## config.mk

```make
export PLATFORM = asap7
export DESIGN_NAME = aes_block_sequencer_flat
export DESIGN_NICKNAME = d
export VERILOG_FILES = /design/src/rtl/aes_block_sequencer_if.sv /design/src/rtl/aes_block_sequencer.sv /design/src/flat_wrapper.sv
export SDC_FILE = /design/constraint.sdc
export NUM_CORES = 1
export LEC_CHECK = 0
export ABC_AREA = 1
export BUFFER_PORTS_ARGS = -buffer_cell BUFx2_ASAP7_75t_R
export CAP_MARGIN = 0
export CELL_PAD_IN_SITES_DETAIL_PLACEMENT = 1
export CELL_PAD_IN_SITES_GLOBAL_PLACEMENT = 1
export CORE_MARGIN = 0.75
export CORE_UTILIZATION = 44
export CORNER = TC
export CTS_CLUSTER_SIZE = 30
export DETAILED_ROUTE_END_ITERATION = 16
export PLACE_DENSITY_LB_ADDON = 0.1
export SYNTH_ARGS = -nofsm -noshare
export SYNTH_HDL_FRONTEND = slang
export SYNTH_SLANG_ARGS = --single-unit
```

## constraint.sdc

```tcl
# times in ps, capacitances in fF
create_clock -name clk -period 360 [get_ports clk]
set_clock_uncertainty 10 [all_clocks]
set_input_delay 72 -clock clk [delete_from_list [all_inputs] [get_ports clk]]
set_output_delay 72 -clock clk [all_outputs]
set_load 1 [all_outputs]
```

## src/rtl/aes_block_sequencer_if.sv

```systemverilog
// Signal bundle for aes_block_sequencer: upstream block stream, AES core cipher bus,
// downstream result stream and status. The sequencer uses the master modport.
interface aes_block_sequencer_if #(
  parameter int TAG_W = 4
);
  logic             in_valid;
  logic             in_ready;
  logic [127:0]     in_data;
  logic             in_ende;
  logic [TAG_W-1:0] in_tag;
  logic             key_ready;
  logic             core_ready;
  logic [127:0]     core_i_data;
  logic             core_i_data_valid;
  logic             core_i_ende;
  logic             core_i_enable;
  logic [127:0]     core_o_data;
  logic             core_o_data_valid;
  logic             out_valid;
  logic             out_ready;
  logic [127:0]     out_data;
  logic             out_ende;
  logic [TAG_W-1:0] out_tag;
  logic [15:0]      blk_count;
  logic             timeout_err;

  modport master (
    input  in_valid, in_data, in_ende, in_tag, key_ready, core_ready,
           core_o_data, core_o_data_valid, out_ready,
    output in_ready, core_i_data, core_i_data_valid, core_i_ende, core_i_enable,
           out_valid, out_data, out_ende, out_tag, blk_count, timeout_err
  );

  modport slave (
    output in_valid, in_data, in_ende, in_tag, key_ready, core_ready,
           core_o_data, core_o_data_valid, out_ready,
    input  in_ready, core_i_data, core_i_data_valid, core_i_ende, core_i_enable,
           out_valid, out_data, out_ende, out_tag, blk_count, timeout_err
  );
endinterface

```

## src/rtl/aes_block_sequencer.sv

```systemverilog
// One-block-in-flight sequencer between a valid/ready block stream and the AES core cipher bus.
// Optional result watchdog (sticky timeout_err) is enabled by defining AES_SEQ_TIMEOUT_EN.
module aes_block_sequencer #(
  parameter int TAG_W          = 4,
  parameter int TIMEOUT_CYCLES = 64
) (
  input  logic                  clk,
  input  logic                  resetH,
  aes_block_sequencer_if.master io_bus
);

  typedef enum logic [1:0] {
    ST_IDLE        = 2'd0,
    ST_WAIT_CORE   = 2'd1,
    ST_WAIT_RESULT = 2'd2,
    ST_HOLD_OUT    = 2'd3
  } state_t;

  if (TIMEOUT_CYCLES < 1 || TIMEOUT_CYCLES > 65536) begin : g_cfg_check
    $error("aes_block_sequencer: TIMEOUT_CYCLES must be in 1..65536");
  end

  state_t           r_state;
  logic [127:0]     r_hold_data;
  logic             r_hold_ende;
  logic [TAG_W-1:0] r_hold_tag;
  logic [127:0]     r_core_i_data;
  logic             r_core_i_data_valid;
  logic             r_core_i_ende;
  logic             r_core_i_enable;
  logic             r_out_valid;
  logic [127:0]     r_out_data;
  logic             r_out_ende;
  logic [TAG_W-1:0] r_out_tag;
  logic [15:0]      r_blk_count;
  logic             w_in_ready;
  logic             w_accept;
  logic             w_result;

`ifdef AES_SEQ_TIMEOUT_EN
  localparam logic [15:0] LP_TIMEOUT_LAST = 16'(TIMEOUT_CYCLES - 1);
  logic        r_timeout_err;
  logic [15:0] r_wait_cnt;
  assign io_bus.timeout_err = r_timeout_err;
`else
  assign io_bus.timeout_err = 1'b0;
`endif

  assign w_in_ready = (r_state == ST_IDLE) && io_bus.key_ready && !resetH;
  assign w_accept   = io_bus.in_valid && w_in_ready;
  // The core's valid is not trusted during the start-pulse cycle itself.
  assign w_result   = io_bus.core_o_data_valid && !r_core_i_data_valid;

  assign io_bus.in_ready          = w_in_ready;
  assign io_bus.core_i_data       = r_core_i_data;
  assign io_bus.core_i_data_valid = r_core_i_data_valid;
  assign io_bus.core_i_ende       = r_core_i_ende;
  assign io_bus.core_i_enable     = r_core_i_enable;
  assign io_bus.out_valid         = r_out_valid;
  assign io_bus.out_data          = r_out_data;
  assign io_bus.out_ende          = r_out_ende;
  assign io_bus.out_tag           = r_out_tag;
  assign io_bus.blk_count         = r_blk_count;

  // Sequencer FSM with all registered outputs.
  always_ff @(posedge clk) begin
    if (resetH) begin
      r_state             <= ST_IDLE;
      r_hold_data         <= 128'd0;
      r_hold_ende         <= 1'b0;
      r_hold_tag          <= {TAG_W{1'b0}};
      r_core_i_data       <= 128'd0;
      r_core_i_data_valid <= 1'b0;
      r_core_i_ende       <= 1'b0;
      r_core_i_enable     <= 1'b0;
      r_out_valid         <= 1'b0;
      r_out_data          <= 128'd0;
      r_out_ende          <= 1'b0;
      r_out_tag           <= {TAG_W{1'b0}};
      r_blk_count         <= 16'd0;
`ifdef AES_SEQ_TIMEOUT_EN
      r_timeout_err       <= 1'b0;
      r_wait_cnt          <= 16'd0;
`endif
    end else begin
      r_core_i_data_valid <= 1'b0;
      case (r_state)
        ST_IDLE: begin
          if (w_accept) begin
            r_hold_data <= io_bus.in_data;
            r_hold_ende <= io_bus.in_ende;
            r_hold_tag  <= io_bus.in_tag;
            r_state     <= ST_WAIT_CORE;
          end
        end
        ST_WAIT_CORE: begin
          if (io_bus.core_ready) begin
            r_core_i_data       <= r_hold_data;
            r_core_i_ende       <= r_hold_ende;
            r_core_i_data_valid <= 1'b1;
            r_core_i_enable     <= 1'b1;
            r_state             <= ST_WAIT_RESULT;
`ifdef AES_SEQ_TIMEOUT_EN
            r_wait_cnt          <= 16'd0;
`endif
          end
        end
        ST_WAIT_RESULT: begin
          // A result on the watchdog's final cycle still wins.
          if (w_result) begin
            r_out_data  <= io_bus.core_o_data;
            r_out_ende  <= r_hold_ende;
            r_out_tag   <= r_hold_tag;
            r_out_valid <= 1'b1;
            r_state     <= ST_HOLD_OUT;
          end
`ifdef AES_SEQ_TIMEOUT_EN
          else if (r_wait_cnt == LP_TIMEOUT_LAST) begin
            r_timeout_err   <= 1'b1;
            r_core_i_enable <= 1'b0;
            r_state         <= ST_IDLE;
          end else begin
            r_wait_cnt <= r_wait_cnt + 16'd1;
          end
`endif
        end
        ST_HOLD_OUT: begin
          if (io_bus.out_ready) begin
            r_out_valid <= 1'b0;
            r_blk_count <= r_blk_count + 16'd1;
            r_state     <= ST_IDLE;
          end
        end
        default: begin
          r_state <= ST_IDLE;
        end
      endcase
    end
  end

endmodule
```

## src/flat_wrapper.sv

```systemverilog
// flat-port wrapper written by rule: the top's interface ports become plain ports
module aes_block_sequencer_flat 
#(
  parameter int TAG_W          = 4,
  parameter int TIMEOUT_CYCLES = 64
)
  (clk, resetH, io_bus_in_valid, io_bus_in_data, io_bus_in_ende, io_bus_in_tag, io_bus_key_ready, io_bus_core_ready, io_bus_core_o_data, io_bus_core_o_data_valid, io_bus_out_ready, io_bus_in_ready, io_bus_core_i_data, io_bus_core_i_data_valid, io_bus_core_i_ende, io_bus_core_i_enable, io_bus_out_valid, io_bus_out_data, io_bus_out_ende, io_bus_out_tag, io_bus_blk_count, io_bus_timeout_err);
  aes_block_sequencer_if #(.TAG_W(TAG_W)) io_bus_i ();
  input  logic clk;
  input  logic resetH;
  input wire logic [$bits(io_bus_i.in_valid)-1:0] io_bus_in_valid;
  input wire logic [$bits(io_bus_i.in_data)-1:0] io_bus_in_data;
  input wire logic [$bits(io_bus_i.in_ende)-1:0] io_bus_in_ende;
  input wire logic [$bits(io_bus_i.in_tag)-1:0] io_bus_in_tag;
  input wire logic [$bits(io_bus_i.key_ready)-1:0] io_bus_key_ready;
  input wire logic [$bits(io_bus_i.core_ready)-1:0] io_bus_core_ready;
  input wire logic [$bits(io_bus_i.core_o_data)-1:0] io_bus_core_o_data;
  input wire logic [$bits(io_bus_i.core_o_data_valid)-1:0] io_bus_core_o_data_valid;
  input wire logic [$bits(io_bus_i.out_ready)-1:0] io_bus_out_ready;
  output wire logic [$bits(io_bus_i.in_ready)-1:0] io_bus_in_ready;
  output wire logic [$bits(io_bus_i.core_i_data)-1:0] io_bus_core_i_data;
  output wire logic [$bits(io_bus_i.core_i_data_valid)-1:0] io_bus_core_i_data_valid;
  output wire logic [$bits(io_bus_i.core_i_ende)-1:0] io_bus_core_i_ende;
  output wire logic [$bits(io_bus_i.core_i_enable)-1:0] io_bus_core_i_enable;
  output wire logic [$bits(io_bus_i.out_valid)-1:0] io_bus_out_valid;
  output wire logic [$bits(io_bus_i.out_data)-1:0] io_bus_out_data;
  output wire logic [$bits(io_bus_i.out_ende)-1:0] io_bus_out_ende;
  output wire logic [$bits(io_bus_i.out_tag)-1:0] io_bus_out_tag;
  output wire logic [$bits(io_bus_i.blk_count)-1:0] io_bus_blk_count;
  output wire logic [$bits(io_bus_i.timeout_err)-1:0] io_bus_timeout_err;
  assign io_bus_i.in_valid = io_bus_in_valid;
  assign io_bus_i.in_data = io_bus_in_data;
  assign io_bus_i.in_ende = io_bus_in_ende;
  assign io_bus_i.in_tag = io_bus_in_tag;
  assign io_bus_i.key_ready = io_bus_key_ready;
  assign io_bus_i.core_ready = io_bus_core_ready;
  assign io_bus_i.core_o_data = io_bus_core_o_data;
  assign io_bus_i.core_o_data_valid = io_bus_core_o_data_valid;
  assign io_bus_i.out_ready = io_bus_out_ready;
  assign io_bus_in_ready = io_bus_i.in_ready;
  assign io_bus_core_i_data = io_bus_i.core_i_data;
  assign io_bus_core_i_data_valid = io_bus_i.core_i_data_valid;
  assign io_bus_core_i_ende = io_bus_i.core_i_ende;
  assign io_bus_core_i_enable = io_bus_i.core_i_enable;
  assign io_bus_out_valid = io_bus_i.out_valid;
  assign io_bus_out_data = io_bus_i.out_data;
  assign io_bus_out_ende = io_bus_i.out_ende;
  assign io_bus_out_tag = io_bus_i.out_tag;
  assign io_bus_blk_count = io_bus_i.blk_count;
  assign io_bus_timeout_err = io_bus_i.timeout_err;
  aes_block_sequencer #(.TAG_W(TAG_W), .TIMEOUT_CYCLES(TIMEOUT_CYCLES)) u_core (.clk(clk), .resetH(resetH), .io_bus(io_bus_i));
endmodule
```

==> results of run 1 <==
-- kinds of logic (layout without fill, tap and decap cells) --
group	count (synthesis)	after routing	synth area share
compound gates	683	683	0.312
buf+inv	427	1096	0.111
other cells	1	1	0.000181
flops	416	416	0.501
simple gates	204	204	0.0760
-- registers in the layout, indices dropped and copies added, names as in the netlist --
| signal | cells |
|---|---|
| u_core.io_bus.core_i_enable | 1 |
| u_core.r_hold_data | 128 |
| u_core.r_state | 2 |
| u_core.io_bus.core_i_data | 128 |
| u_core.r_hold_tag | 4 |
| u_core.io_bus.out_ende | 1 |
| u_core.io_bus.out_valid | 1 |
| u_core.io_bus.out_tag | 4 |
| u_core.io_bus.blk_count | 16 |
| u_core.r_hold_ende | 1 |
| u_core.io_bus.core_i_ende | 1 |
| u_core.io_bus.core_i_data_valid | 1 |
| u_core.io_bus.out_data | 128 |
-- Yosys cell counts (11+ instances only) --
| cell | count |
|---|---|
| BUFx6f_ASAP7_75t_R | 19 |
| DFFHQNx1_ASAP7_75t_R | 416 |
| INVx1_ASAP7_75t_R | 290 |
| BUFx3_ASAP7_75t_R | 12 |
| BUFx2_ASAP7_75t_R | 82 |
| BUFx4f_ASAP7_75t_R | 11 |
| OA21x2_ASAP7_75t_R | 257 |
| AOI21x1_ASAP7_75t_R | 142 |
| NAND2x1_ASAP7_75t_R | 143 |
| NOR2x1_ASAP7_75t_R | 27 |
| AO21x1_ASAP7_75t_R | 13 |
| BUFx12f_ASAP7_75t_R | 11 |
| OA211x2_ASAP7_75t_R | 129 |
| OAI21x1_ASAP7_75t_R | 140 |
-- cells in the final DEF (no fill, tap or decap), drive strengths merged, types with 3 or more instances in the layout --
master	instances
BUF	798
DFFHQN	416
INV	298
OA21	257
NAND2	145
AOI21	142
OAI21	140
OA211	129
NOR2	28
AO21	13
AND2	11
AND3	10
NAND3	4
OR3	3
-- how the worst max path moves through the flow --
stage | from | endpoint | slack [ps] | depth (start not counted)
3_3_place_gp | resetH | u_core.io_bus.out_data[34] | 45 | 6
6_report | u_core.r_state[1] | u_core.io_bus.out_data[119] | 8 | 5
2_1_floorplan | resetH | u_core.r_hold_data[100] | 103 | 6
4_1_cts | u_core.r_state[1] | io_bus_in_ready | 12 | 2
3_5_place_dp | resetH | u_core.io_bus.out_data[60] | 43 | 6
5_1_grt | u_core.r_state[1] | io_bus_in_ready | 3 | 2
-- report_power, final --
| group | internal (uW) | switching (uW) |
|---|---|---|
| logic | 504 | 517 |
| clock network | 545 | 477 |
| registers | 1770 | 93.1 |
-- routing by layer --
metal / up-vias / part of all wire
M1: 6921 / -
M2: 9168 / 0.36
M3: 941 / 0.46
M4: 391 / 0.10
M5: 0 / 0.076
M6: 0 / 0
M7: - / 0
-- area by class of cell --
| cell class | count | area share |
|---|---|---|
| Timing Repair Buffer | 764 | 0.193 |
| Tap cell | 172 | 0.0167 |
| Multi-Input combinational cell | 887 | 0.313 |
| Inverter | 292 | 0.0428 |
| Clock buffer | 34 | 0.0307 |
| Clock inverter | 6 | 0.00145 |
| Sequential cell | 416 | 0.403 |
| Tie cell | 1 | 0.000145 |
-- per-stage QoR --
step	cells	setup slack [ps]	power [uW]	hold WS, ps	instance area, um2
after global placement	2348	45.0	2890	44.5	277
after detailed placement	2348	43.4	2900	45.2	277
after CTS	2554	12.5	3920	0.0652	299
after global routing	2572	3.00	4020	0.147	301
final	2572	8.29	3910	2.19	301
after floorplan	1731	103	2620	43.5	242
==> flow_summary.html, run 1 <==
<table>
<tr><th>Metric</th><th>Value</th></tr>
<tr><th colspan="2">Status</th></tr>
<tr><td>Outcome</td><td>finished clean</td></tr>
<tr><th colspan="2">Floorplanning</th></tr>
<tr><td>Die Outline Area</td><td>623 um2</td></tr>
<tr><td>Width of the die</td><td>25.0 um</td></tr>
<tr><td>Top Ports</td><td>551</td></tr>
<tr><td>Initial core utilization</td><td>0.445</td></tr>
<tr><td>Die Ht</td><td>25.0 um</td></tr>
<tr><td>Core region area</td><td>544 um2</td></tr>
<tr><td>Number of placement rows</td><td>86</td></tr>
<tr><th colspan="2">STA</th></tr>
<tr><td>Final hold violations</td><td>0</td></tr>
<tr><td>Relative slew slack</td><td>0.288</td></tr>
<tr><td>Actual transition at the worst max-transition pin</td><td>228 ps</td></tr>
<tr><td>Setup TNS Final</td><td>0 ps</td></tr>
<tr><td>Final worst path period need</td><td>352 ps</td></tr>
<tr><td>Ratio of final minimum period to clock period</td><td>0.977</td></tr>
<tr><td>Total setup violations reported at the end of the flow</td><td>0</td></tr>
<tr><td>Unrepaired setup endpoints after global routing</td><td>no</td></tr>
<tr><td>Number of pins with negative max-slew slack in the final report</td><td>0</td></tr>
<tr><td>Highest Clock Rate</td><td>2840 MHz</td></tr>
<tr><th colspan="2">Placement</th></tr>
<tr><td>Gp weighted congestion</td><td>0.571</td></tr>
<tr><td>HPWL Detailed</td><td>4350 um</td></tr>
<tr><td>Number of buffers inserted by port buffering</td><td>549</td></tr>
<tr><th colspan="2">Layout</th></tr>
<tr><td>Fraction of final layout cells sized beyond drive strength 1</td><td>0.504</td></tr>
<tr><td>Count of nets after finishing</td><td>2653</td></tr>
<tr><td>Fin util</td><td>0.553</td></tr>
<tr><td>Number of fill cells</td><td>3828</td></tr>
<tr><td>Area taken by flip-flops and latches</td><td>121 um2</td></tr>
<tr><td>Area of combinational cells with multiple inputs</td><td>94.0 um2</td></tr>
<tr><td>Antenna diode instance count</td><td>0</td></tr>
<tr><td>Area added between synthesis and finish</td><td>24.2%</td></tr>
<tr><th colspan="2">GRT</th></tr>
<tr><td>Overall global routing resource usage</td><td>0.114</td></tr>
<tr><td>Maximum number of pins on one net before global-route repair</td><td>134</td></tr>
<tr><td>Number of global-route vias before repair</td><td>16900</td></tr>
<tr><td>Wire length of the first global-routing pass</td><td>9110 um</td></tr>
<tr><td>Most congested layer reported by global routing</td><td>M2</td></tr>
<tr><td>GRT M3 Usage</td><td>0.223</td></tr>
<tr><td>M4 routing resource usage after global routing</td><td>0.0484</td></tr>
<tr><td>M2 Resource Use GR</td><td>0.240</td></tr>
<tr><td>GRT overflow</td><td>0</td></tr>
<tr><th colspan="2">Synth</th></tr>
<tr><td>Net count after synthesis</td><td>1999</td></tr>
<tr><td>Post-Synthesis Cell Area</td><td>242 um2</td></tr>
<tr><td>Flip-flop cell with the highest count after synthesis</td><td>DFFHQNx1_ASAP7_75t_R</td></tr>
<tr><td>Synth top area share</td><td>0.501</td></tr>
<tr><td>Flip-flop and latch count after synthesis</td><td>416</td></tr>
<tr><td>Synth area leaders</td><td>DFFHQNx1_ASAP7_75t_R, OA21x2_ASAP7_75t_R, AOI21x1_ASAP7_75t_R, OAI21x1_ASAP7_75t_R, OA211x2_ASAP7_75t_R</td></tr>
<tr><td>Synth warn</td><td>1</td></tr>
<tr><td>Number of distinct library cells after synthesis</td><td>28</td></tr>
<tr><td>Synth Instances</td><td>1731</td></tr>
<tr><td>Share of flip-flops with an asynchronous set or reset</td><td>0</td></tr>
<tr><td>Mapped Avg Cell Area</td><td>0.140 um2</td></tr>
<tr><td>Post-synthesis sequential area ratio</td><td>0.501</td></tr>
<tr><td>Cell type with the highest aggregate area in the netlist</td><td>DFFHQNx1_ASAP7_75t_R</td></tr>
<tr><th colspan="2">Clock tree</th></tr>
<tr><td>Number of H-tree levels</td><td>1</td></tr>
<tr><td>Root Buffer</td><td>BUFx8_ASAP7_75t_R</td></tr>
<tr><td>Number of instances resized during post-cts repair</td><td>0</td></tr>
<tr><td>Inserted Clock Buffers</td><td>23</td></tr>
<tr><td>Clock sink count</td><td>416</td></tr>
<tr><td>Number of buffers inserted by hold repair at cts</td><td>166</td></tr>
<tr><td>Register clock-pin slew on the reported worst setup and hold paths</td><td>19 ps</td></tr>
<tr><td>Clock latency at the later pin of the worst-skew pair</td><td>94 ps</td></tr>
<tr><td>CTS tree</td><td>done</td></tr>
<tr><td>Largest buffer count on any clock path</td><td>3</td></tr>
<tr><td>Postcts setup bufs</td><td>0</td></tr>
<tr><th colspan="2">Critical path</th></tr>
<tr><td>Reg2reg path depth</td><td>5</td></tr>
<tr><td>Arrival time at the worst endpoint</td><td>429 ps</td></tr>
<tr><td>Top delay family on crit path</td><td>flip-flops</td></tr>
<tr><td>Peak per-stage delay on the critical path</td><td>87 ps</td></tr>
<tr><td>Setup slack on the worst flop-to-flop path</td><td>8 ps</td></tr>
<tr><td>Crit end category</td><td>flop</td></tr>
<tr><td>Endpoint of the worst-slack reg-to-reg timing path</td><td>u_core.io_bus.out_data[119]</td></tr>
<tr><td>Endpoint required time on the critical path</td><td>438 ps</td></tr>
<tr><td>Startpoint of the worst register-to-register path</td><td>u_core.r_state[1]</td></tr>
<tr><td>Max Fanout on Critical Path</td><td>71</td></tr>
<tr><td>Chain of cells forming the critical path</td><td>NOR2x2 &gt; AND2x4 &gt; BUFx6f &gt; BUFx24 &gt; OA21x2</td></tr>
<tr><td>Crit path launch type</td><td>flop</td></tr>
<tr><td>Worst Path Buf+Inv</td><td>2</td></tr>
<tr><td>Category of the critical setup timing path</td><td>reg -&gt; reg</td></tr>
<tr><td>Critical-path top delay cell</td><td>DFFHQNx1_ASAP7_75t_R</td></tr>
<tr><th colspan="2">Routing</th></tr>
<tr><td>Number of vias after detailed routing</td><td>17400</td></tr>
<tr><td>M3 WL post-DR</td><td>2750 um</td></tr>
<tr><td>Iteration-0 DRC Markers</td><td>431</td></tr>
<tr><td>Average wire length per cell after detail routing</td><td>2.32 um</td></tr>
<tr><td>Routed Antenna Nets</td><td>0</td></tr>
<tr><td># DRC</td><td>0</td></tr>
<tr><td>Sum of routed wire length over all layers</td><td>5980 um</td></tr>
<tr><td>Routed length on M2</td><td>2160 um</td></tr>
<tr><td>First-pass iteration count of the detailed router</td><td>4</td></tr>
<tr><td>M4 wire length</td><td>610 um</td></tr>
<tr><td>Average vias per placed instance</td><td>6.77</td></tr>
<tr><th colspan="2">Worst hold path</th></tr>
<tr><td>Min-Delay Endpoint</td><td>u_core.io_bus.blk_count[3]</td></tr>
<tr><td>Hold-critical path depth</td><td>2</td></tr>
<tr><td>Path category of the worst min-delay check</td><td>in -&gt; reg</td></tr>
<tr><td>Hold Crit Start</td><td>resetH</td></tr>
<tr><th colspan="2">Power</th></tr>
<tr><td>Cell area power density</td><td>13000 nW/um2</td></tr>
<tr><td>Leakage power summed over all cells</td><td>0.288 uW</td></tr>
<tr><td>Peak supply drop</td><td>4.39 mV</td></tr>
<tr><th colspan="2">Job</th></tr>
<tr><td>Count of max-cap constraint violations</td><td>0</td></tr>
</table>
Power figures use the tool's default switching activity.
==> inputs of run 2 (changes only) <==
--- a/config.mk
+++ b/config.mk
@@ -11,7 +11,7 @@
 export CELL_PAD_IN_SITES_DETAIL_PLACEMENT = 1
 export CELL_PAD_IN_SITES_GLOBAL_PLACEMENT = 1
 export CORE_MARGIN = 0.75
-export CORE_UTILIZATION = 44
+export CORE_UTILIZATION = 28
 export CORNER = TC
 export CTS_CLUSTER_SIZE = 30
 export DETAILED_ROUTE_END_ITERATION = 16
==> run 2 against run 1 <==
Effect of this change:
- largest cell class unchanged
- global-route usage fell by 3.7 points
- count of clock-buffer cells in the layout rose by 4
- critical path type is now reg -> out
- sequential power barely moved
- combinational power barely moved
- cell count rose by 11%
- first-iteration DRC count fell by 40%
- sequential share of layout area fell by 2.2 points
- setup slack improved by 17 ps
- via count rose by 2.3%
==> flow_summary.html, run 2 (synthesis gave the netlist of run 1 again) <==
<table>
<tr><th>Metric</th><th>Value</th></tr>
<tr><th colspan="2">Critical path</th></tr>
<tr><td>Max Fanout on Critical Path</td><td>7 (-90%)</td></tr>
<tr><td>Timing startpoint of the critical path</td><td>u_core.r_state[0]</td></tr>
<tr><td>Reg2reg path depth</td><td>5 (unchanged)</td></tr>
<tr><td>Crit end category</td><td>output port</td></tr>
<tr><td>Critical-path top delay cell</td><td>DFFHQNx1_ASAP7_75t_R</td></tr>
<tr><td>Crit. path cell count</td><td>2 (-3)</td></tr>
<tr><td>Arrival time at the worst endpoint</td><td>253 ps (-177 ps)</td></tr>
<tr><td>Category of the critical setup timing path</td><td>reg -&gt; out</td></tr>
<tr><td>Worst Path Buf+Inv</td><td>1 (-1)</td></tr>
<tr><td>Chain of cells forming the critical path</td><td>AND4x2 &gt; BUFx2</td></tr>
<tr><td>Top delay family on crit path</td><td>flip-flops</td></tr>
<tr><td>Startpoint of the worst register-to-register path</td><td>u_core.r_state[0]</td></tr>
<tr><td>Endpoint required time on the critical path</td><td>278 ps (-160 ps)</td></tr>
<tr><td>Crit path launch type</td><td>flop</td></tr>
<tr><td>Peak per-stage delay on the critical path</td><td>82 ps (-5 ps)</td></tr>
<tr><th colspan="2">Power</th></tr>
<tr><td>Power share of the sequential group</td><td>0.463 (-0.014)</td></tr>
<tr><td>Sw Share</td><td>0.280 (+0.00149)</td></tr>
<tr><td>Cell-internal power</td><td>2900 uW (+2.8%)</td></tr>
<tr><td>Clock network fraction of design power</td><td>0.276 (+0.014)</td></tr>
<tr><td>Net switching power</td><td>1130 uW (+3.6%)</td></tr>
<tr><td>Leakage power summed over all cells</td><td>0.302 uW (+5.0%)</td></tr>
<tr><td>Peak supply drop</td><td>3.84 mV (-13%)</td></tr>
<tr><td>Share of total power in combinational logic</td><td>0.260 (about the same)</td></tr>
<tr><td>Cell area power density</td><td>12600 nW/um2 (-2.6%)</td></tr>
<tr><th colspan="2">Clock tree</th></tr>
<tr><td>Inserted Clock Buffers</td><td>25 (+8.7%)</td></tr>
<tr><td>Clock latency at the later pin of the worst-skew pair</td><td>98 ps (+5 ps)</td></tr>
<tr><td>Root Buffer</td><td>BUFx8_ASAP7_75t_R</td></tr>
<tr><td>Register clock-pin slew on the reported worst setup and hold paths</td><td>17 ps (-2 ps)</td></tr>
<tr><td>Number of H-tree levels</td><td>1 (unchanged)</td></tr>
<tr><td>Largest buffer count on any clock path</td><td>3 (unchanged)</td></tr>
<tr><td>Clock sink count</td><td>416 (unchanged)</td></tr>
<tr><td>CTS tree</td><td>done</td></tr>
<tr><td>Postcts setup bufs</td><td>0 (unchanged)</td></tr>
<tr><th colspan="2">Layout</th></tr>
<tr><td>Fin util</td><td>0.372 (-0.181)</td></tr>
<tr><td>Area added between synthesis and finish</td><td>31.4%</td></tr>
<tr><td>Most used cells in the layout excluding fill and tap cells</td><td>BUFx2_ASAP7_75t_R, DFFHQNx1_ASAP7_75t_R, INVx1_ASAP7_75t_R</td></tr>
<tr><td>Fraction of final layout cells sized beyond drive strength 1</td><td>0.539 (+0.0352)</td></tr>
<tr><td>Antenna diode instance count</td><td>0 (unchanged)</td></tr>
<tr><td>Count of nets after finishing</td><td>2831 (+6.7%)</td></tr>
<tr><td>Most common cell after layout, fill and taps aside</td><td>BUFx2_ASAP7_75t_R</td></tr>
<tr><th colspan="2">Status</th></tr>
<tr><td>Outcome</td><td>finished clean</td></tr>
<tr><th colspan="2">Worst hold path</th></tr>
<tr><td>Path category of the worst min-delay check</td><td>in -&gt; reg</td></tr>
<tr><td>Hold Crit Start</td><td>io_bus_in_data[19]</td></tr>
<tr><td>Hold-critical path depth</td><td>4 (+2)</td></tr>
<tr><th colspan="2">Routing</th></tr>
<tr><td>Average wire length per cell after detail routing</td><td>2.21 um (-4.7%)</td></tr>
<tr><td>Iteration-0 DRC Markers</td><td>257 (-40%)</td></tr>
<tr><td>Sum of routed wire length over all layers</td><td>6310 um (+5.7%)</td></tr>
<tr><td># DRC</td><td>0 (unchanged)</td></tr>
<tr><td>First-pass iteration count of the detailed router</td><td>3 (-1)</td></tr>
<tr><td>Number of vias after detailed routing</td><td>17800 (+2.3%)</td></tr>
<tr><td>Average vias per placed instance</td><td>6.25 (-7.7%)</td></tr>
<tr><td>Routed Antenna Nets</td><td>0 (unchanged)</td></tr>
<tr><th colspan="2">Floorplanning</th></tr>
<tr><td>Width of the die</td><td>30.9 um (+24%)</td></tr>
<tr><td>Number of placement rows</td><td>108 (+26%)</td></tr>
<tr><td>Initial core utilization</td><td>0.283 (-0.162)</td></tr>
<tr><td>Die Outline Area</td><td>955 um2 (+53%)</td></tr>
<tr><td>Core region area</td><td>857 um2 (+57%)</td></tr>
<tr><td>Die Ht</td><td>30.9 um (+24%)</td></tr>
<tr><td>Top Ports</td><td>551 (unchanged)</td></tr>
<tr><th colspan="2">STA</th></tr>
<tr><td>Final hold violations</td><td>0 (unchanged)</td></tr>
<tr><td>Actual transition at the worst max-transition pin</td><td>232 ps (+4.34 ps)</td></tr>
<tr><td>Highest Clock Rate</td><td>2990 MHz (+5.1%)</td></tr>
<tr><td>Unrepaired setup endpoints after global routing</td><td>no</td></tr>
<tr><td>Setup TNS Final</td><td>0 ps (unchanged)</td></tr>
<tr><td>Ratio of final minimum period to clock period</td><td>0.929 (-0.0476)</td></tr>
<tr><td>Final worst path period need</td><td>335 ps (-17.1 ps)</td></tr>
<tr><td>Relative slew slack</td><td>0.275 (-0.0136)</td></tr>
<tr><td>Number of pins with negative max-slew slack in the final report</td><td>0 (unchanged)</td></tr>
<tr><td>Total setup violations reported at the end of the flow</td><td>0 (unchanged)</td></tr>
<tr><th colspan="2">Placement</th></tr>
<tr><td>HPWL Detailed</td><td>4490 um (+3.1%)</td></tr>
<tr><td>Number of buffers inserted by port buffering</td><td>549 (unchanged)</td></tr>
<tr><td>Gp weighted congestion</td><td>0.551 (-3.5%)</td></tr>
<tr><th colspan="2">GRT</th></tr>
<tr><td>Overall global routing resource usage</td><td>0.0777 (-0.0365)</td></tr>
<tr><td>GRT overflow</td><td>0 (unchanged)</td></tr>
<tr><td>Number of global-route vias before repair</td><td>18100 (+6.8%)</td></tr>
<tr><td>Maximum number of pins on one net before global-route repair</td><td>222 (+66%)</td></tr>
<tr><td>Wire length of the first global-routing pass</td><td>9670 um (+6.2%)</td></tr>
<tr><th colspan="2">Job</th></tr>
<tr><td>Count of max-cap constraint violations</td><td>0 (unchanged)</td></tr>
</table>
==> run 2: tightest hold or removal path, stage by stage <==
cell,delay [ps]
BUFx2_ASAP7_75t_R,15
BUFx2_ASAP7_75t_R,19
OAI21x1_ASAP7_75t_R,12
AOI21x1_ASAP7_75t_R,9
==> run 2: per-stage QoR <==
step	total power, uW	cells	cell area, um2	worst slack (ps)	hold slack [ps]
finish	4020	2852	318	25.4	4.18
global route	4170	2852	318	9.48	0.0574
CTS	4070	2824	315	6.26	0.0568
detailed placement	2910	2446	280	12.4	45.2
global placement	2900	2446	280	37.4	44.7
floorplan	2620	1731	242	103	43.5
==> run 2: power groups by stage <==
stage,logic (uW),clock network (uW),registers [uW]
2_1_floorplan,714,0,1900
3_3_place_gp,986,0,1920
3_5_place_dp,993,0,1920
4_1_cts,1060,1140,1870
5_1_grt,1120,1180,1870
6_report,1050,1110,1860
==> run 2: worst paths after layout <==
path                                 end  slack [ps]
max                      io_bus_in_ready          25
min reg2reg     u_core.io_bus.out_tag[3]          39
min               u_core.r_hold_data[19]           4
max reg2reg  u_core.io_bus.out_data[114]          27
==> run 2: area by class of cell <==
cell class | instances | area (um2)
fillers | 5171 | 538
flip-flops and latches | 416 | 121
multi-input cells | 887 | 94.0
repair buffers | 940 | 71.3
inverters | 292 | 12.9
clock buffers | 38 | 10.2
well taps | 271 | 7.90
clock inverters | 7 | 0.583
tie cells | 1 | 0.0437
==> run 2: repair_timing <==
item,in CTS,in global routing
endpoints found under the setup margin,0,3
hold endpoints to repair,246,26
resized for setup,0,1
hold buffers,333,26
==> run 2: per-layer routing <==
layer,GRT usage,vias to the layer above,routed length [um]
M7,0,-,0
M6,0,0,0
M5,0.0294,0,403
M4,0.0302,376,497
M3,0.155,771,2930
M2,0.165,9402,2480
M1,-,7280,-
==> inputs of run 3 (changes only) <==
--- a/config.mk
+++ b/config.mk
@@ -8,14 +8,11 @@
 export ABC_AREA = 1
 export BUFFER_PORTS_ARGS = -buffer_cell BUFx2_ASAP7_75t_R
 export CAP_MARGIN = 0
-export CELL_PAD_IN_SITES_DETAIL_PLACEMENT = 1
-export CELL_PAD_IN_SITES_GLOBAL_PLACEMENT = 1
 export CORE_MARGIN = 0.75
 export CORE_UTILIZATION = 28
 export CORNER = TC
 export CTS_CLUSTER_SIZE = 30
 export DETAILED_ROUTE_END_ITERATION = 16
-export PLACE_DENSITY_LB_ADDON = 0.1
 export SYNTH_ARGS = -nofsm -noshare
 export SYNTH_HDL_FRONTEND = slang
 export SYNTH_SLANG_ARGS = --single-unit
==> run 3 against run 2 <==
Effect of this change:
- critical endpoint unchanged
- core utilization fell by 0.18 points
- setup slack worse by 10 ps
- largest power group unchanged
- first-iteration DRC count is 31% higher
- highest routed layer unchanged
- count of clock-buffer cells in the layout increased by 3
==> flow_summary.html, run 3 (synthesis gave the netlist of run 1 again) <==
<table>
<tr><th>Metric</th><th>Value</th></tr>
<tr><th colspan="2">STA</th></tr>
<tr><td>Unrepaired setup endpoints after global routing</td><td>no</td></tr>
<tr><td>Worst Setup Slack, final</td><td>15.3 ps (-10.1 ps)</td></tr>
<tr><td>Final worst path period need</td><td>345 ps (+10.1 ps)</td></tr>
<tr><td>Relative slew slack</td><td>0.304 (+0.0289)</td></tr>
<tr><td>Actual transition at the worst max-transition pin</td><td>223 ps (-9.24 ps)</td></tr>
<tr><td>Final hold violations</td><td>0 (unchanged)</td></tr>
<tr><td>Ratio of final minimum period to clock period</td><td>0.958 (+0.0281)</td></tr>
<tr><td>Total setup violations reported at the end of the flow</td><td>0 (unchanged)</td></tr>
<tr><td>Worst hold slack</td><td>4.43 ps (+0.253 ps)</td></tr>
<tr><td>Highest Clock Rate</td><td>2900 MHz (-2.9%)</td></tr>
<tr><td>Number of pins with negative max-slew slack in the final report</td><td>0 (unchanged)</td></tr>
<tr><td>Setup TNS Final</td><td>0 ps (unchanged)</td></tr>
<tr><th colspan="2">Power</th></tr>
<tr><td>Power share of the sequential group</td><td>0.462 (about the same)</td></tr>
<tr><td>Share of total power in combinational logic</td><td>0.258 (-0.002)</td></tr>
<tr><td>Clock network fraction of design power</td><td>0.281 (+0.005)</td></tr>
<tr><td>Cell-internal power</td><td>2920 uW (+0.90%)</td></tr>
<tr><td>Sw Share</td><td>0.275 (-0.00458)</td></tr>
<tr><td>Net switching power</td><td>1110 uW (-1.4%)</td></tr>
<tr><td>Cell area power density</td><td>12700 nW/um2 (+0.75%)</td></tr>
<tr><td>Peak supply drop</td><td>4.23 mV (+10%)</td></tr>
<tr><td>Leakage power summed over all cells</td><td>0.300 uW (-0.72%)</td></tr>
<tr><td>Total Power Consumption</td><td>4040 uW (+0.26%)</td></tr>
<tr><th colspan="2">Floorplanning</th></tr>
<tr><td>Initial core utilization</td><td>0.283 (unchanged)</td></tr>
<tr><td>Die Outline Area</td><td>955 um2 (unchanged)</td></tr>
<tr><td>Top Ports</td><td>551 (unchanged)</td></tr>
<tr><td>Width of the die</td><td>30.9 um (unchanged)</td></tr>
<tr><td>Die Ht</td><td>30.9 um (unchanged)</td></tr>
<tr><td>Number of placement rows</td><td>108 (unchanged)</td></tr>
<tr><td>Core region area</td><td>857 um2 (unchanged)</td></tr>
<tr><th colspan="2">Critical path</th></tr>
<tr><td>Peak per-stage delay on the critical path</td><td>87 ps (+4 ps)</td></tr>
<tr><td>Worst Path Buf+Inv</td><td>1 (unchanged)</td></tr>
<tr><td>Critical-path top delay cell</td><td>DFFHQNx1_ASAP7_75t_R</td></tr>
<tr><td>Max Fanout on Critical Path</td><td>8 (+1)</td></tr>
<tr><td>Crit path launch type</td><td>flop</td></tr>
<tr><td>Chain of cells forming the critical path</td><td>AND4x2 &gt; BUFx2</td></tr>
<tr><td>Top delay family on crit path</td><td>flip-flops</td></tr>
<tr><td>Crit end category</td><td>output port</td></tr>
<tr><td>Timing startpoint of the critical path</td><td>u_core.r_state[1]</td></tr>
<tr><td>Endpoint required time on the critical path</td><td>278 ps (about the same)</td></tr>
<tr><td>Category of the critical setup timing path</td><td>reg -&gt; out</td></tr>
<tr><td>Arrival time at the worst endpoint</td><td>263 ps (+10 ps)</td></tr>
<tr><td>Startpoint of the worst register-to-register path</td><td>u_core.r_state[1]</td></tr>
<tr><th colspan="2">Layout</th></tr>
<tr><td>Fraction of final layout cells sized beyond drive strength 1</td><td>0.535 (-0.00399)</td></tr>
<tr><td>Most common cell after layout, fill and taps aside</td><td>BUFx2_ASAP7_75t_R</td></tr>
<tr><td>Antenna diode instance count</td><td>0 (unchanged)</td></tr>
<tr><td>Most used cells in the layout excluding fill and tap cells</td><td>BUFx2_ASAP7_75t_R, DFFHQNx1_ASAP7_75t_R, INVx1_ASAP7_75t_R</td></tr>
<tr><td>Number of fill cells</td><td>3889 (-25%)</td></tr>
<tr><td>Count of placed standard cells in the final layout, fillers left out</td><td>2832 (-0.70%)</td></tr>
<tr><td>Count of nets after finishing</td><td>2811 (-0.71%)</td></tr>
<tr><td>Area added between synthesis and finish</td><td>30.8%</td></tr>
<tr><th colspan="2">Routing</th></tr>
<tr><td># DRC</td><td>0 (unchanged)</td></tr>
<tr><td>Number of vias after detailed routing</td><td>17900 (+0.60%)</td></tr>
<tr><td>Average vias per placed instance</td><td>6.33 (+1.3%)</td></tr>
<tr><td>Sum of routed wire length over all layers</td><td>5950 um (-5.7%)</td></tr>
<tr><td>First-pass iteration count of the detailed router</td><td>4 (+1)</td></tr>
<tr><td>Routed Antenna Nets</td><td>0 (unchanged)</td></tr>
<tr><td>Average wire length per cell after detail routing</td><td>2.10 um (-5.1%)</td></tr>
<tr><td>Iteration-0 DRC Markers</td><td>337 (+31%)</td></tr>
<tr><th colspan="2">Clock tree</th></tr>
<tr><td>Clock latency at the later pin of the worst-skew pair</td><td>101 ps (+3 ps)</td></tr>
<tr><td>Number of H-tree levels</td><td>1 (unchanged)</td></tr>
<tr><td>Root Buffer</td><td>BUFx8_ASAP7_75t_R</td></tr>
<tr><td>Register clock-pin slew on the reported worst setup and hold paths</td><td>21 ps (+3 ps)</td></tr>
<tr><td>Largest buffer count on any clock path</td><td>3 (unchanged)</td></tr>
<tr><td>Clock sink count</td><td>416 (unchanged)</td></tr>
<tr><td>Number of instances resized during post-cts repair</td><td>0 (unchanged)</td></tr>
<tr><td>Postcts setup bufs</td><td>0 (unchanged)</td></tr>
<tr><td>Inserted Clock Buffers</td><td>24 (-4.0%)</td></tr>
<tr><td>CTS tree</td><td>done</td></tr>
<tr><th colspan="2">Status</th></tr>
<tr><td>Outcome</td><td>finished clean</td></tr>
<tr><th colspan="2">GRT</th></tr>
<tr><td>Wire length of the first global-routing pass</td><td>9180 um (-5.1%)</td></tr>
<tr><td>Number of global-route vias before repair</td><td>17900 (-0.98%)</td></tr>
<tr><td>Overall global routing resource usage</td><td>0.0731 (-0.00463)</td></tr>
<tr><td>Maximum number of pins on one net before global-route repair</td><td>134 (-40%)</td></tr>
<tr><td>GRT overflow</td><td>0 (unchanged)</td></tr>
<tr><th colspan="2">Placement</th></tr>
<tr><td>Number of buffers inserted by port buffering</td><td>549 (unchanged)</td></tr>
<tr><td>Gp weighted congestion</td><td>0.589 (+6.9%)</td></tr>
<tr><td>HPWL Detailed</td><td>4440 um (-1.2%)</td></tr>
<tr><td>Worst slack, placed</td><td>33.6 ps (+21.1 ps)</td></tr>
<tr><td>DP Cell Count</td><td>2460 (+0.57%)</td></tr>
<tr><th colspan="2">Worst hold path</th></tr>
<tr><td>Path category of the worst min-delay check</td><td>in -&gt; reg</td></tr>
<tr><td>Hold Crit Start</td><td>io_bus_in_data[64]</td></tr>
<tr><th colspan="2">Job</th></tr>
<tr><td>Count of max-cap constraint violations</td><td>0 (unchanged)</td></tr>
</table>
run 3: final cells by class:
type | count | area (um2) | area share
multi-input cells | 887 | 94.0 | 0.297
well taps | 271 | 7.90 | 0.0250
clock buffers | 41 | 10.9 | 0.0344
tie cells | 1 | 0.0437 | 0.000138
repair buffers | 921 | 68.9 | 0.218
inverters | 292 | 12.9 | 0.0406
flip-flops and latches | 416 | 121 | 0.383
clock inverters | 3 | 0.744 | 0.00235
run 3: what timing repair did:
| action | 4_1_cts | 5_1_grt |
|---|---|---|
| endpoints found under the hold margin | 262 | 10 |
| hold buffers | 318 | 10 |
| setup endpoints to repair | 0 | 0 |
run 3: metal layers:
| metal | wire length, um | global-route usage | vias up |
|---|---|---|---|
| M5 | 404 | 0.0288 | 0 |
| M3 | 2960 | 0.155 | 913 |
| M2 | 2160 | 0.150 | 9341 |
| M6 | 0 | 0 | 0 |
| M4 | 428 | 0.0207 | 442 |
| M1 | - | - | 7240 |
| M7 | 0 | 0 | - |
run 3: through the flow:
stage / area, um2 / util
finish: 317 / 0.370
global route: 317 / 0.370
CTS: 316 / 0.369
detailed placement: 281 / 0.328
global placement: 281 / 0.328
floorplan: 242 / -
run 3: power by group through the flow:
stage          Clock, uW  Sequential, uW  Combinational (uW)
6_report            1130            1860                1040
5_1_grt             1190            1870                1100
4_1_cts             1150            1870                1050
3_5_place_dp           0            1920                 983
3_3_place_gp           0            1920                 975
2_1_floorplan          0            1900                 714
run 3: worst register-to-register path, stage delays in order (launching register included):
cell	delay, ps
DFFHQNx1_ASAP7_75t_R	87
NOR2x2_ASAP7_75t_R	30
AND2x4_ASAP7_75t_R	27
INVx3_ASAP7_75t_R	25
BUFx6f_ASAP7_75t_R	36
OA21x2_ASAP7_75t_R	72
OA21x2_ASAP7_75t_R	22
run 3: final timing paths:
| check | to | slack, ps | cells past startpoint |
|---|---|---|---|
| max | io_bus_in_ready | 15 | 2 |
| min | u_core.r_hold_data[64] | 4 | 4 |
| max reg2reg | u_core.io_bus.out_data[70] | 40 | 6 |
| min reg2reg | u_core.r_hold_data[14] | 45 | 1 |
